--- config.mk ---
export PLATFORM = ihp-sg13g2
export DESIGN_NAME = mux_sel_arbiter_flat
export DESIGN_NICKNAME = d
export VERILOG_FILES = /design/src/rtl/mux_sel_arbiter_if.sv /design/src/rtl/mux_sel_arbiter.sv /design/src/flat_wrapper.sv
export SDC_FILE = /design/constraint.sdc
export NUM_CORES = 1
export LEC_CHECK = 0
export BUFFER_PORTS_ARGS = -buffer_cell sg13g2_buf_2
export CAP_MARGIN = 20
export CORE_AREA = 20 20 83 86
export CTS_CLUSTER_SIZE = 6
export DETAILED_ROUTE_END_ITERATION = 6
export DIE_AREA = 0 0 103 106
export PLACE_DENSITY_LB_ADDON = 0.15
export SETUP_SLACK_MARGIN = 0.3
export SLEW_MARGIN = 20
export SYNTH_ARGS = -nofsm -noshare
export SYNTH_HDL_FRONTEND = slang
export SYNTH_SLANG_ARGS = --single-unit
--- constraint.sdc ---
create_clock -name clk -period 1.25 [get_ports clk]
set_clock_uncertainty 0.15 [all_clocks]
set_input_delay 0.0625 -clock clk [delete_from_list [all_inputs] [get_ports clk]]
set_output_delay 0.0625 -clock clk [all_outputs]
set_load 0.05 [all_outputs]
--- src/rtl/mux_sel_arbiter_if.sv ---
// Request/grant bundle between the 4:1 mux select arbiter and its requesters.
// Handshake: req is a level held by each source for as long as it wants the mux; grant is the
// registered one-hot acknowledge, sig is the select index, and done marks a dwell that ran to completion.
interface mux_sel_arbiter_if;
  logic       en;
  logic [3:0] req;
  logic [1:0] sig;
  logic [3:0] grant;
  logic       busy;
  logic       done;

  modport master (output en, req, input sig, grant, busy, done);
  modport slave  (input en, req, output sig, grant, busy, done);
endinterface

--- src/rtl/mux_sel_arbiter.sv ---
// Round-robin select generator for a 4:1 mux: each grant dwells HOLD_CYCLES clocks,
// then priority rotates to the index after the one just served.
module mux_sel_arbiter #(
  parameter int HOLD_CYCLES = 4,
  parameter int CNT_W       = 8
) (
  input  logic               clk,
  input  logic               rst,
  mux_sel_arbiter_if.slave   bus,
  output logic               state_dbg
);

  typedef enum logic {IDLE = 1'b0, GRANT = 1'b1} state_t;

  localparam logic [CNT_W-1:0] CNT_LOAD = CNT_W'(HOLD_CYCLES - 1);

  state_t           state, state_next;
  logic [1:0]       sig_q, sig_n;
  logic [1:0]       ptr_q, ptr_n;
  logic [3:0]       grant_q, grant_n;
  logic             done_q, done_n;
  logic [CNT_W-1:0] cnt_q, cnt_n;
  logic             found;
  logic [1:0]       pick;
  logic [1:0]       cand;

  // Walk offsets from high to low so the smallest offset from ptr is the one left in pick.
  always_comb begin
    found = 1'b0;
    pick  = ptr_q;
    cand  = ptr_q;
    for (int i = 3; i >= 0; i--) begin
      cand = ptr_q + 2'(i);
      if (bus.req[cand]) begin
        found = 1'b1;
        pick  = cand;
      end
    end
  end

  always_ff @(posedge clk or posedge rst) begin
    if (rst) begin
      state   <= IDLE;
      sig_q   <= '0;
      ptr_q   <= '0;
      grant_q <= '0;
      done_q  <= 1'b0;
      cnt_q   <= '0;
    end else begin
      state   <= state_next;
      sig_q   <= sig_n;
      ptr_q   <= ptr_n;
      grant_q <= grant_n;
      done_q  <= done_n;
      cnt_q   <= cnt_n;
    end
  end

  always_comb begin
    state_next = state;
    sig_n      = sig_q;
    ptr_n      = ptr_q;
    grant_n    = grant_q;
    done_n     = 1'b0;
    cnt_n      = cnt_q;
    case (state)
      IDLE: begin
        if (bus.en && found) begin
          state_next = GRANT;
          sig_n      = pick;
          grant_n    = 4'b0001 << pick;
          cnt_n      = CNT_LOAD;
        end
      end
      GRANT: begin
        // Dwell expiry outranks a dropped request so a full dwell still reports done.
        if (cnt_q == '0 || !bus.req[sig_q]) begin
          state_next = IDLE;
          grant_n    = '0;
          ptr_n      = sig_q + 2'd1;
          done_n     = (cnt_q == '0);
        end else begin
          cnt_n = cnt_q - 1'b1;
        end
      end
      default: state_next = IDLE;
    endcase
  end

  always_comb begin
    bus.sig   = sig_q;
    bus.grant = grant_q;
    bus.busy  = (state == GRANT);
    bus.done  = done_q;
    state_dbg = (state == GRANT);
  end

endmodule

--- src/flat_wrapper.sv ---
// flat-port wrapper written by rule: the top's interface ports become plain ports
module mux_sel_arbiter_flat 
#(
  parameter int HOLD_CYCLES = 4,
  parameter int CNT_W       = 8
)
  (clk, rst, state_dbg, bus_en, bus_req, bus_sig, bus_grant, bus_busy, bus_done);
  mux_sel_arbiter_if bus_i ();
  input  logic clk;
  input  logic rst;
  output logic state_dbg;
  input wire logic [$bits(bus_i.en)-1:0] bus_en;
  input wire logic [$bits(bus_i.req)-1:0] bus_req;
  output wire logic [$bits(bus_i.sig)-1:0] bus_sig;
  output wire logic [$bits(bus_i.grant)-1:0] bus_grant;
  output wire logic [$bits(bus_i.busy)-1:0] bus_busy;
  output wire logic [$bits(bus_i.done)-1:0] bus_done;
  assign bus_i.en = bus_en;
  assign bus_i.req = bus_req;
  assign bus_sig = bus_i.sig;
  assign bus_grant = bus_i.grant;
  assign bus_busy = bus_i.busy;
  assign bus_done = bus_i.done;
  mux_sel_arbiter #(.HOLD_CYCLES(HOLD_CYCLES), .CNT_W(CNT_W)) u_core (.clk(clk), .rst(rst), .bus(bus_i), .state_dbg(state_dbg));
endmodule
--- ihp-sg13g2_excerpts/config.mk ---
# From ihp-sg13g2/config.mk (excerpt)
# A value set with ?= is a default, which the design's own settings replace.
export DONT_USE_CELLS += \
sg13g2_lgcp_1 \
sg13g2_sighold \
sg13g2_slgcp_1 \
sg13g2_dfrbp_2
export IO_PLACER_V ?= Metal2
export IO_PLACER_H ?= Metal3
export CORE_MARGIN ?= 17.5
export PLACE_DENSITY ?= 0.65
export MIN_ROUTING_LAYER    ?= Metal2
export MAX_ROUTING_LAYER    ?= Metal5
--- ihp-sg13g2_excerpts/tech.lef ---
# From ihp-sg13g2/lef/sg13g2_tech.lef (excerpt)
LAYER Metal2
  TYPE ROUTING ;
  DIRECTION VERTICAL ;
  PITCH 0.48 ;
  WIDTH 0.20 ;
END Metal2
LAYER Metal3
  TYPE ROUTING ;
  DIRECTION HORIZONTAL ;
  PITCH 0.42 ;
  WIDTH 0.20 ;
END Metal3
LAYER Metal4
  TYPE ROUTING ;
  DIRECTION VERTICAL ;
  PITCH 0.48 ;
  WIDTH 0.20 ;
END Metal4
LAYER Metal5
  TYPE ROUTING ;
  DIRECTION HORIZONTAL ;
  PITCH 0.42 ;
  WIDTH 0.20 ;
END Metal5
# From ihp-sg13g2/lef/sg13g2_stdcell.lef (excerpt)
SITE CoreSite
  CLASS CORE ;
  SIZE 0.48 BY 3.78 ;
END CoreSite
--- ihp-sg13g2_excerpts/setRC.tcl ---
# From ihp-sg13g2/setRC.tcl (excerpt)
# kohm/um and pF/um, for estimates until the routed wires are extracted.
set_layer_rc -layer Metal2 -resistance 2.53519E-03 -capacitance 1.69121E-04
set_layer_rc -layer Metal3 -resistance 1.54329E-03 -capacitance 1.82832E-04
set_layer_rc -layer Metal4 -resistance 6.31424E-04 -capacitance 1.66454E-04
set_layer_rc -layer Metal5 -resistance 6.84051E-04 -capacitance 8.57431E-05
set_wire_rc -signal -resistance 2.07259E-03 -capacitance 1.73072E-04
set_wire_rc -clock -resistance 2.48603E-03 -capacitance 1.44812E-04
--- ihp-sg13g2_excerpts/cells.lib ---
/* Parts of the Liberty data used for synthesis and timing (excerpt, values as in the source). It
   holds, for a selection of cell families, the type with the most total area after synthesis of the
   first run. It also covers part of the worst setup path after layout of the first run. Delay
   tables are given for some arcs of that path, cut to the rows and columns near its slews and
   loads. Of an arc's conditions, only those that set its delay on the path are kept. Everything
   else is left out. */
/* ihp-sg13g2/lib/sg13g2_stdcell_typ_1p20V_25C.lib */
library (sg13g2_stdcell_typ_1p20V_25C) {
  delay_model : table_lookup;
  capacitive_load_unit (1,pf);
  leakage_power_unit : "1pW";
  time_unit : "1ns";
  voltage_unit : "1V";
  input_threshold_pct_fall : 50;
  input_threshold_pct_rise : 50;
  nom_temperature : 25;
  nom_voltage : 1.2;
  output_threshold_pct_fall : 50;
  output_threshold_pct_rise : 50;
  slew_lower_threshold_pct_fall : 20;
  slew_lower_threshold_pct_rise : 20;
  slew_upper_threshold_pct_fall : 80;
  slew_upper_threshold_pct_rise : 80;
  operating_conditions (sg13g2_stdcell_typ_1p20V_25C) {
    process : 1;
    temperature : 25;
    voltage : 1.2;
  }
  lu_table_template (TIMING_DELAY_7x7ds1) {
    variable_1 : input_net_transition;
    variable_2 : total_output_net_capacitance;
  }
  cell (sg13g2_buf_4) {
    area : 14.5152;
    pin (X) {
      direction : "output";
      function : "A";
      timing () {
        related_pin : "A";
        timing_sense : positive_unate;
        timing_type : combinational;
        cell_rise (TIMING_DELAY_7x7ds1) {
          index_1 ("0.0186, 0.0966, 0.174");
          index_2 ("0.001, 0.0936");
          values ( \
            "0.0708627, 0.146472", \
            "0.112562, 0.189354", \
            "0.142069, 0.221334" \
          );
        }
      }
    }
    pin (A) {
      direction : "input";
      capacitance : 0.00370215;
    }
  }
  cell (sg13g2_dfrbpq_1) {
    area : 48.9888;
    cell_leakage_power : 510.516;
    pin (Q) {
      direction : "output";
      function : "IQ";
    }
    pin (CLK) {
      direction : "input";
      capacitance : 0.00276968;
    }
    pin (D) {
      direction : "input";
      capacitance : 0.00141962;
    }
    pin (RESET_B) {
      direction : "input";
      capacitance : 0.00508666;
    }
    ff (IQ,IQN) {
      clear : "RESET_B'";
      clocked_on : "CLK";
      next_state : "D";
    }
  }
  cell (sg13g2_dfrbpq_2) {
    area : 50.8032;
    pin (Q) {
      direction : "output";
      function : "IQ";
      timing () {
        related_pin : "CLK";
        timing_sense : non_unate;
        timing_type : rising_edge;
        cell_fall (TIMING_DELAY_7x7ds1) {
          index_1 ("0.0186, 0.0966, 0.174");
          index_2 ("0.001, 0.0468");
          values ( \
            "0.166796, 0.229169", \
            "0.204373, 0.266674", \
            "0.229688, 0.291984" \
          );
        }
      }
    }
    pin (CLK) {
      direction : "input";
      capacitance : 0.00277906;
    }
    pin (D) {
      direction : "input";
      capacitance : 0.00142328;
    }
    pin (RESET_B) {
      direction : "input";
      capacitance : 0.00513072;
    }
    ff (IQ,IQN) {
      clear : "RESET_B'";
      clocked_on : "CLK";
      next_state : "D";
    }
  }
  cell (sg13g2_mux2_1) {
    area : 18.144;
    pin (X) {
      direction : "output";
      function : "(!S*A0)+(S*A1)";
      timing () {
        related_pin : "A1";
        timing_sense : positive_unate;
        timing_type : combinational;
        cell_fall (TIMING_DELAY_7x7ds1) {
          index_1 ("0.0186, 0.0966");
          index_2 ("0.001, 0.0234");
          values ( \
            "0.0969935, 0.171768", \
            "0.128675, 0.204437" \
          );
        }
      }
    }
    pin (A0) {
      direction : "input";
      capacitance : 0.00278055;
    }
    pin (A1) {
      direction : "input";
      capacitance : 0.00288461;
    }
    pin (S) {
      direction : "input";
      capacitance : 0.00505031;
    }
  }
  cell (sg13g2_mux4_1) {
    area : 38.1024;
    pin (X) {
      direction : "output";
      function : "(A0*(!S0*!S1))+(A1*(S0*!S1))+(A2*(!S0*S1))+(A3*(S0*S1))";
      timing () {
        related_pin : "S0";
        timing_sense : negative_unate;
        timing_type : combinational;
        when : "(A2 * !A3 * S1)";
        cell_rise (TIMING_DELAY_7x7ds1) {
          index_1 ("0.0186, 0.0966");
          index_2 ("0.001, 0.0234");
          values ( \
            "0.175779, 0.256402", \
            "0.21308, 0.294029" \
          );
        }
      }
    }
    pin (A0) {
      direction : "input";
      capacitance : 0.0027824;
    }
    pin (A1) {
      direction : "input";
      capacitance : 0.00275974;
    }
    pin (A2) {
      direction : "input";
      capacitance : 0.00278105;
    }
    pin (A3) {
      direction : "input";
      capacitance : 0.00284281;
    }
    pin (S0) {
      direction : "input";
      capacitance : 0.00824878;
    }
    pin (S1) {
      direction : "input";
      capacitance : 0.00501805;
    }
  }
  cell (sg13g2_nand3_1) {
    area : 9.072;
    cell_leakage_power : 87.1848;
    pin (Y) {
      direction : "output";
      function : "!(A*B*C)";
    }
    pin (A) {
      direction : "input";
      capacitance : 0.00287977;
    }
    pin (B) {
      direction : "input";
      capacitance : 0.00300949;
    }
    pin (C) {
      direction : "input";
      capacitance : 0.00297917;
    }
  }
  cell (sg13g2_o21ai_1) {
    area : 9.072;
    cell_leakage_power : 126.64;
    pin (Y) {
      direction : "output";
      function : "!((A1+A2)*B1)";
      timing () {
        related_pin : "A2";
        timing_sense : negative_unate;
        timing_type : combinational;
        cell_rise (TIMING_DELAY_7x7ds1) {
          index_1 ("0.0186, 0.0966");
          index_2 ("0.001, 0.0234");
          values ( \
            "0.0584838, 0.216364", \
            "0.0878974, 0.251992" \
          );
        }
      }
      timing () {
        related_pin : "B1";
        timing_sense : negative_unate;
        timing_type : combinational;
        when : "(!A1 * A2)";
        cell_fall (TIMING_DELAY_7x7ds1) {
          index_1 ("0.0186, 0.0966");
          index_2 ("0.001, 0.0234");
          values ( \
            "0.0305325, 0.125421", \
            "0.0513187, 0.164905" \
          );
        }
      }
    }
    pin (A1) {
      direction : "input";
      capacitance : 0.00337155;
    }
    pin (A2) {
      direction : "input";
      capacitance : 0.0033406;
    }
    pin (B1) {
      direction : "input";
      capacitance : 0.00320963;
    }
  }
}
# [Use of the excerpt's cells after synthesis of the first run]
[synth_cells_by_type] cell="dfrbpq_1" n=18 area_um2=881.8
[synth_cells_by_type] cell="o21ai_1" n=20 area_um2=181.4
[synth_cells_by_type] cell="nand3_1" n=8 area_um2=72.6
[synth_cells_by_type] cell="mux2_1" n=3 area_um2=54.4
[synth_cells_by_type] cell="mux4_1" n=1 area_um2=38.1
[synth_cells_by_type] cell="types not in the excerpt (21)" n=54 area_um2=502.6
[synth_cells_by_type] cell="all cells" n=104 area_um2=1730.9

# [Slew, load and delay along the final worst setup path of the first run]
# Extracted parasitics: loads include the wires, and delays are computed at the effective capacitance, not at the whole load.
[layout_path_start] path_kind="register to register" launch_clk_at_ns=0.1866
[layout_path_arcs] cell="dfrbpq_2" arc="CLK->Q" edges="rise->fall" wire_delay_in_ns=0.0000 in_slew_ns=0.0537 output_load_pF=0.0118 arc_delay_ns=0.1983 t_out_ns=0.3849
[layout_path_arcs] cell="mux4_1" arc="S0->X" edges="fall->rise" wire_delay_in_ns=0.0001 in_slew_ns=0.0314 output_load_pF=0.0089 arc_delay_ns=0.2102 t_out_ns=0.5953
[layout_path_arcs] cell="o21ai_1" arc="B1->Y" edges="rise->fall" wire_delay_in_ns=0.0001 in_slew_ns=0.0558 output_load_pF=0.0119 arc_delay_ns=0.0911 t_out_ns=0.6865
[layout_path_arcs] cell="o21ai_1" arc="A2->Y" edges="fall->rise" wire_delay_in_ns=0.0001 in_slew_ns=0.0865 output_load_pF=0.0047 arc_delay_ns=0.1109 t_out_ns=0.7975
[layout_path_arcs] cell="buf_4" arc="A->X" edges="rise->rise" wire_delay_in_ns=0.0000 in_slew_ns=0.0892 output_load_pF=0.0328 arc_delay_ns=0.1348 t_out_ns=0.9323
[layout_path_arcs] cell="o21ai_1" arc="B1->Y" edges="rise->fall" wire_delay_in_ns=0.0002 in_slew_ns=0.0498 output_load_pF=0.0062 arc_delay_ns=0.0624 t_out_ns=0.9949
[layout_path_arcs] cell="mux2_1" arc="A1->X" edges="fall->fall" wire_delay_in_ns=0.0001 in_slew_ns=0.0545 output_load_pF=0.0019 arc_delay_ns=0.1146 t_out_ns=1.1096
[layout_capture] arrival_time_ns=1.1096 required_ns=1.1780 slack_ns=0.0684

==> results of run 1 <==
[what timing repair did]
item	4_1_cts	5_1_grt
resized for setup	12	11
pin swaps	17	8
setup buffers	15	3
endpoints found under the setup margin	20	20
[cell usage after synthesis (all sizes together)]
master / instances / area, sq um
xnor2: 1 / 14.5
nand4: 2 / 21.8
buf: 4 / 49.0
nor2: 3 / 21.8
mux4: 1 / 38.1
and2: 1 / 9.07
nand2: 8 / 61.7
o21ai: 20 / 181
nor3: 4 / 43.5
nand2b: 4 / 36.3
or4: 3 / 43.5
mux2: 3 / 54.4
dfrbpq: 18 / 882
inv: 10 / 54.4
nand3b: 1 / 12.7
nand3: 8 / 72.6
nor4: 1 / 10.9
nor2b: 4 / 36.3
a21o: 3 / 38.1
a21oi: 3 / 27.2
or2: 1 / 9.07
or3: 1 / 12.7
[registers in the layout, indices dropped and copies added, names as in the netlist]
signal / cells
u_core.cnt_q: 8
u_core.bus.sig: 2
u_core.bus.grant: 4
u_core.ptr_q: 2
u_core.bus.done: 1
u_core.bus.busy: 1
[per-stage QoR]
step | area (sq um) | TNS (ns) | hold slack, ns | utilization (%)
2_1_floorplan | 1770 | 0 | 0.110 | -
3_3_place_gp | 1940 | 0 | 0.128 | 51.4
3_5_place_dp | 1940 | 0 | 0.132 | 51.4
5_1_grt | 2220 | -0.0767 | 0.0152 | 58.8
6_report | 2220 | 0 | 0.0207 | 58.8
4_1_cts | 2140 | 0 | 0.0139 | 56.7
[metal layers]
layer	global-route usage (%)	wire length, um	vias up
Metal1	-	-	472
Metal2	11.1	1710	385
Metal3	7.83	1650	3
Metal4	0	29	0
Metal5	0	0	-
[area by class of cell]
cell class	instances	area share [%]
sequential	18	40.6
clock inverter	2	0.491
timing repair buffer	44	17.5
clock buffer	5	2.05
multi-input combinational	72	36.1
inverter	10	3.27
[placed cells by master, fill, tap and decap left out, types with 3 or more instances in the layout]
master	instances
nand2_2	3
nand2_1	5
buf_2	22
inv_1	10
dfrbpq_1	8
a21o_1	3
nor3_2	3
dfrbpq_2	10
nand3_1	8
o21ai_1	20
nand2b_1	4
buf_1	23
buf_4	3
mux2_1	3
or4_1	3
[kinds of logic (layout without fill, tap and decap cells)]
logic type | count (synthesis) | in the layout | synth area share [%]
muxes | 4 | 4 | 5.35
buffers and inverters | 14 | 61 | 5.97
xor gates and xnor gates | 1 | 1 | 0.839
AOI/OAI and AO/OA | 26 | 26 | 14.3
and+or+nand+nor | 41 | 41 | 22.6
DFF | 18 | 18 | 50.9
[worst paths after layout]
path / cells after the start / end / slack [ns]
worst max-delay path: 6 / u_core.cnt_q[3] / 0.07
worst min-delay path: 2 / u_core.bus.grant[0] / 0.02
worst max register to register: 6 / u_core.cnt_q[3] / 0.07
worst min register to register: 1 / u_core.bus.done / 0.14
max in group asynchronous: 3 / u_core.bus.sig[0] / 0.65
min in group clk: 4 / u_core.bus.grant[1] / 0.08
[power breakdown]
group | total (mW) | internal (mW) | switching, mW
logic | 1.06 | 0.434 | 0.622
registers | 1.18 | 1.08 | 0.104
clock network | 0.209 | 0.0842 | 0.124
==> impl_results.md, run 1 <==
* Source of the critical timing path: u_core.bus.sig[0]
* Slowest cell on crit path: mux4_1
* Tap Count at 0
* Critical Setup Path Class: flop to flop
* Number of ports placed on the die boundary at 16
* Clock latency on the worst-skew pair at around 0.19 ns
* Post-Place Cells at 126
* TritonCTS clock tree: built
* Antenna violations before repair at 0
* Root cell of the clock tree: buf_2
* Final worst-path cycle share at 94.5%
* Final worst setup slack at 0.0684 ns
* TritonCTS Buffers at 5
* Critical path's top delay family: multiplexers
* Maximum level of the CTS H-tree at 2
* Synthesis-stage register bit count at 18
* Overall overflow remaining after global route at 0
* Register area at roughly 900 sq um
* Required @ worst endpoint at 1.18 ns
* Total length of routed wires at 3.39 mm
* Count of non-filler cells in the finished layout at 151
* Detailed Route Iter0 Violations at 50
* Initial Util at 45.9%
* Startpoint Class: flop
* Worst flop-to-flop path startpoint: u_core.bus.sig[0]
* WP data arrival at 1.11 ns
* Number of cell rows at 16
* Number of global-route vias before repair at about 930
* Longest individual stage delay on the worst path at 0.21 ns
* Max-capacitance violation count at 0
* Global-route wire length before repair at 5.46 mm
* Final ANT Viol Nets at 0
* Avg WL per Cell at 22.5 um
* Cells traversed along the worst timing path: mux4_1, o21ai_1, o21ai_1, buf_4, o21ai_1, mux2_1
* Result of the run: complete, no violations
* Max-fanout violation count at 0
* Clock tree sinks at 18
* Type of the tightest min-delay check: input port to asynchronous set/reset pin
* Final Hold Fails at 0
* Critical path buffers and inverters at 1
* Clk pin slew, worst setup/hold paths at 0.05 ns
* Crit path capture type: flop
* Number of buffers between clock root and the deepest sink at 2
* Post-placement setup slack at 0.0517 ns
* DRC at 0
* Share of layout cells above drive strength 1 at 33.1%
* Mean Syn Cell Area at about 17 sq um
* Area of the placeable core at 3770 sq um
* Pwr dens at 1100 nW/um^2
* Half-perimeter wire length after detailed placement at 2.40 mm
* Relative area change from synthesis to final layout at 28.1%
* Cell type with the highest occurrence count on the critical path: o21ai_1
* Number of antenna cells inserted at 0
* Number of iterations in the first detailed-routing pass at 4
* Syn_nets at roughly 110
* Transition at the pin with the smallest max-transition slack at 0.216 ns
* Max frequency at 846 MHz
* Via total after detailed routing at 860
* Multi-input combinational cell area at ~800 sq um
* Maximum vdd drop at approximately 10 mV
* Largest driver fanout on the critical path at 7
* Total of hold buffers inserted after clock tree synthesis at 0
* Via-per-instance ratio at 5.70
* Number of distinct standard cells referenced by the synthesized netlist at 26
* Nets at approximately 160
* Largest net degree at the start of global routing at 9
* Horizontal extent of the die at 103 um
* Setup Viol. Count Final at 0
* Floorplan die area at 10900 sq um
* Post-route minimum period at 1.18 ns
* Pleak at 109 nW
* Total of buffers placed on input and output ports at 15
* Max-slew headroom at the worst pin at 91.4%
* Count of mapped cells out of synthesis at 104
* GPL Wtd Cong at around 0.5
* Global-route total usage across every layer at 4.61%
* Die span in y at approximately 110 um
* RSZ-0062 raised after global routing: yes
* Cell Area, Synth at 1730 sq um
* Yosys warning total at 1
* Sequential fraction of the synthesis area at 50.9%
* Total count of max-transition violations in the final report at 0
* Overall power after layout at 2.44 mW
* Fill cells at 209
Power figures use the tool's default switching activity.
==> inputs of run 2 (changes only) <==
--- a/config.mk
+++ b/config.mk
@@ -11,6 +11,7 @@
 export CTS_CLUSTER_SIZE = 6
 export DETAILED_ROUTE_END_ITERATION = 6
 export DIE_AREA = 0 0 103 106
+export MAX_ROUTING_LAYER = Metal4
 export PLACE_DENSITY_LB_ADDON = 0.15
 export SETUP_SLACK_MARGIN = 0.3
 export SLEW_MARGIN = 20
==> run 2 against run 1 <==
  * Register-to-register slack about the same
  * Die area unchanged
  * Cell area unchanged
  * Hold slack worse by 0.00072 ns
  * Core utilization unchanged
  * Total power up 0.11%
  * Critical path type unchanged
==> impl_results.md, run 2 (synthesis results as in run 1) <==
* DRC at 0
* Worst hold-check slack at 0.0200 ns
* Via-per-instance ratio at 5.91
* Number of cells on the worst reg-to-reg path at 6
* Number of antenna cells inserted at 0
* R2R setup slack at 0.06 ns
* Pwr dens at between 1000 and 1500 nW/um^2
* Share of layout cells above drive strength 1 at 33.1%
* Overall power after layout at ~2.4 mW
* Largest driver fanout on the critical path at 7
* GPL Wtd Cong at 0.637
* Required @ worst endpoint at 1.18 ns
* Clk pin slew, worst setup/hold paths at around 0.050 ns
* RSZ-0062 raised after global routing: yes
* Final worst setup slack at around 0.063 ns
* Maximum level of the CTS H-tree at 2
* Number of buffers between clock root and the deepest sink at 2
* Setup Viol. Count Final at 0
* Total length of routed wires at 3.39 mm
* Avg WL per Cell at 22.4 um
* Most frequent cells in the layout: buf_1, buf_2, o21ai_1
* Post-Place Cells at 126
* Register with the highest flop count: u_core.cnt_q
* Commonest non-fill, non-tap cell in the layout: buf_1
* Max-capacitance violation count at 0
* Total negative slack for setup checks at 0 ns
* Die span in y at 106 um
* WP data arrival at between 1 and 1.5 ns
* Overall overflow remaining after global route at 0
* Number of ports placed on the die boundary at 16
* Post-Route Utilization at 58.8%
* Placed cell areas at a little under 2000 sq um
* Global-route wire length before repair at between 5 and 6 mm
* Number of iterations in the first detailed-routing pass at 4
* Number of flip-flops in the largest register at 8
* Horizontal extent of the die at 103 um
* Source of the critical timing path: u_core.cnt_q[4]
* Post-placement setup slack at 0.0517 ns
* Final standard cell area without fillers at between 2000 and 2500 sq um
* Relative area change from synthesis to final layout at 28.1%
* Transition at the pin with the smallest max-transition slack at ~0.21 ns
* Number of global-route vias before repair at ~940
* Antenna violations before repair at 0
* Max frequency at 842 MHz
* Half-perimeter wire length after detailed placement at 2.40 mm
* Startpoint Class: flop
* Count of non-filler cells in the finished layout at between 150 and 200
* Crit path capture type: flop
* Largest net degree at the start of global routing at 9
* Tap Count at 0
* Critical Setup Path Class: flop to flop
* Initial Util at 45.9%
* Final worst-path cycle share at 95.0%
* Detailed Route Iter0 Violations at 39
* Floorplan die area at 10900 sq um
* Max-slew headroom at the worst pin at 91.6%
* Root cell of the clock tree: buf_2
* Final ANT Viol Nets at 0
* Type of the tightest min-delay check: input port to asynchronous set/reset pin
* Number of cell rows at 16
* Max-fanout violation count at 0
* Pleak at roughly 110 nW
* TritonCTS clock tree: built
* Destination of the worst register-to-register timing path: u_core.cnt_q[0]
* Clock tree sinks at 18
* Post-route minimum period at 1.19 ns
* Global-route total usage across every layer at 6.47%
* TritonCTS Buffers at 5
* Area of the placeable core at approximately 3800 sq um
* Nets at 158
* Result of the run: complete, no violations
* Clock latency on the worst-skew pair at ~0.2 ns
* Worst flop-to-flop path startpoint: u_core.cnt_q[4]
* Final Hold Fails at 0
* Via total after detailed routing at just under 900
* Maximum vdd drop at 10.4 mV
* Total of buffers placed on input and output ports at 15
* Total count of max-transition violations in the final report at 0
* Total of hold buffers inserted after clock tree synthesis at 0
==> run 2: cell counts in the layout (fill, tap and decap cells not counted) <==
Identical to the previous run, type by type.
==> run 2: worst max-delay path, stage by stage (launching register included) <==
cell and delay (ns):
dfrbpq_1 0.19, or4_1 0.21, o21ai_1 0.16, o21ai_1 0.09, buf_4 0.10, buf_1 0.07
mux2_1 0.11
==> run 2: repair_timing <==
action                     CTS  global route
setup buffers               15             3
setup endpoints to repair   20            20
resized for setup           12            11
pin swaps                   17             8
==> run 2: how the worst max path moves through the flow <==
stage / to
floorplan: u_core.cnt_q[4]
global placement: u_core.bus.grant[1]
detailed placement: u_core.bus.grant[2]
CTS: u_core.cnt_q[3]
global route: u_core.cnt_q[3]
finish: u_core.cnt_q[0]
==> run 2: report_power, final <==
group | switching, mW | internal [mW] | total [mW]
logic | 0.624 | 0.434 | 1.06
clock network | 0.125 | 0.0842 | 0.209
registers | 0.104 | 1.08 | 1.18
total | 0.852 | 1.60 | 2.45
==> run 2: layout make-up <==
class / count / area [sq um]
flip-flops and latches: 18 / 900
inverters: 10 / 72.6
clock buffers: 5 / 45.4
multi-input cells: 72 / 800
fillers: 209 / 1560
repair buffers: 44 / 388
clock inverters: 2 / 10.9
==> run 2: layer usage <==
metal	track usage (%)	up-vias	wire, um
Metal2	11.0	412	1690
Metal5	-	-	0
Metal1	-	471	-
Metal4	0	0	24
Metal3	7.83	9	1680
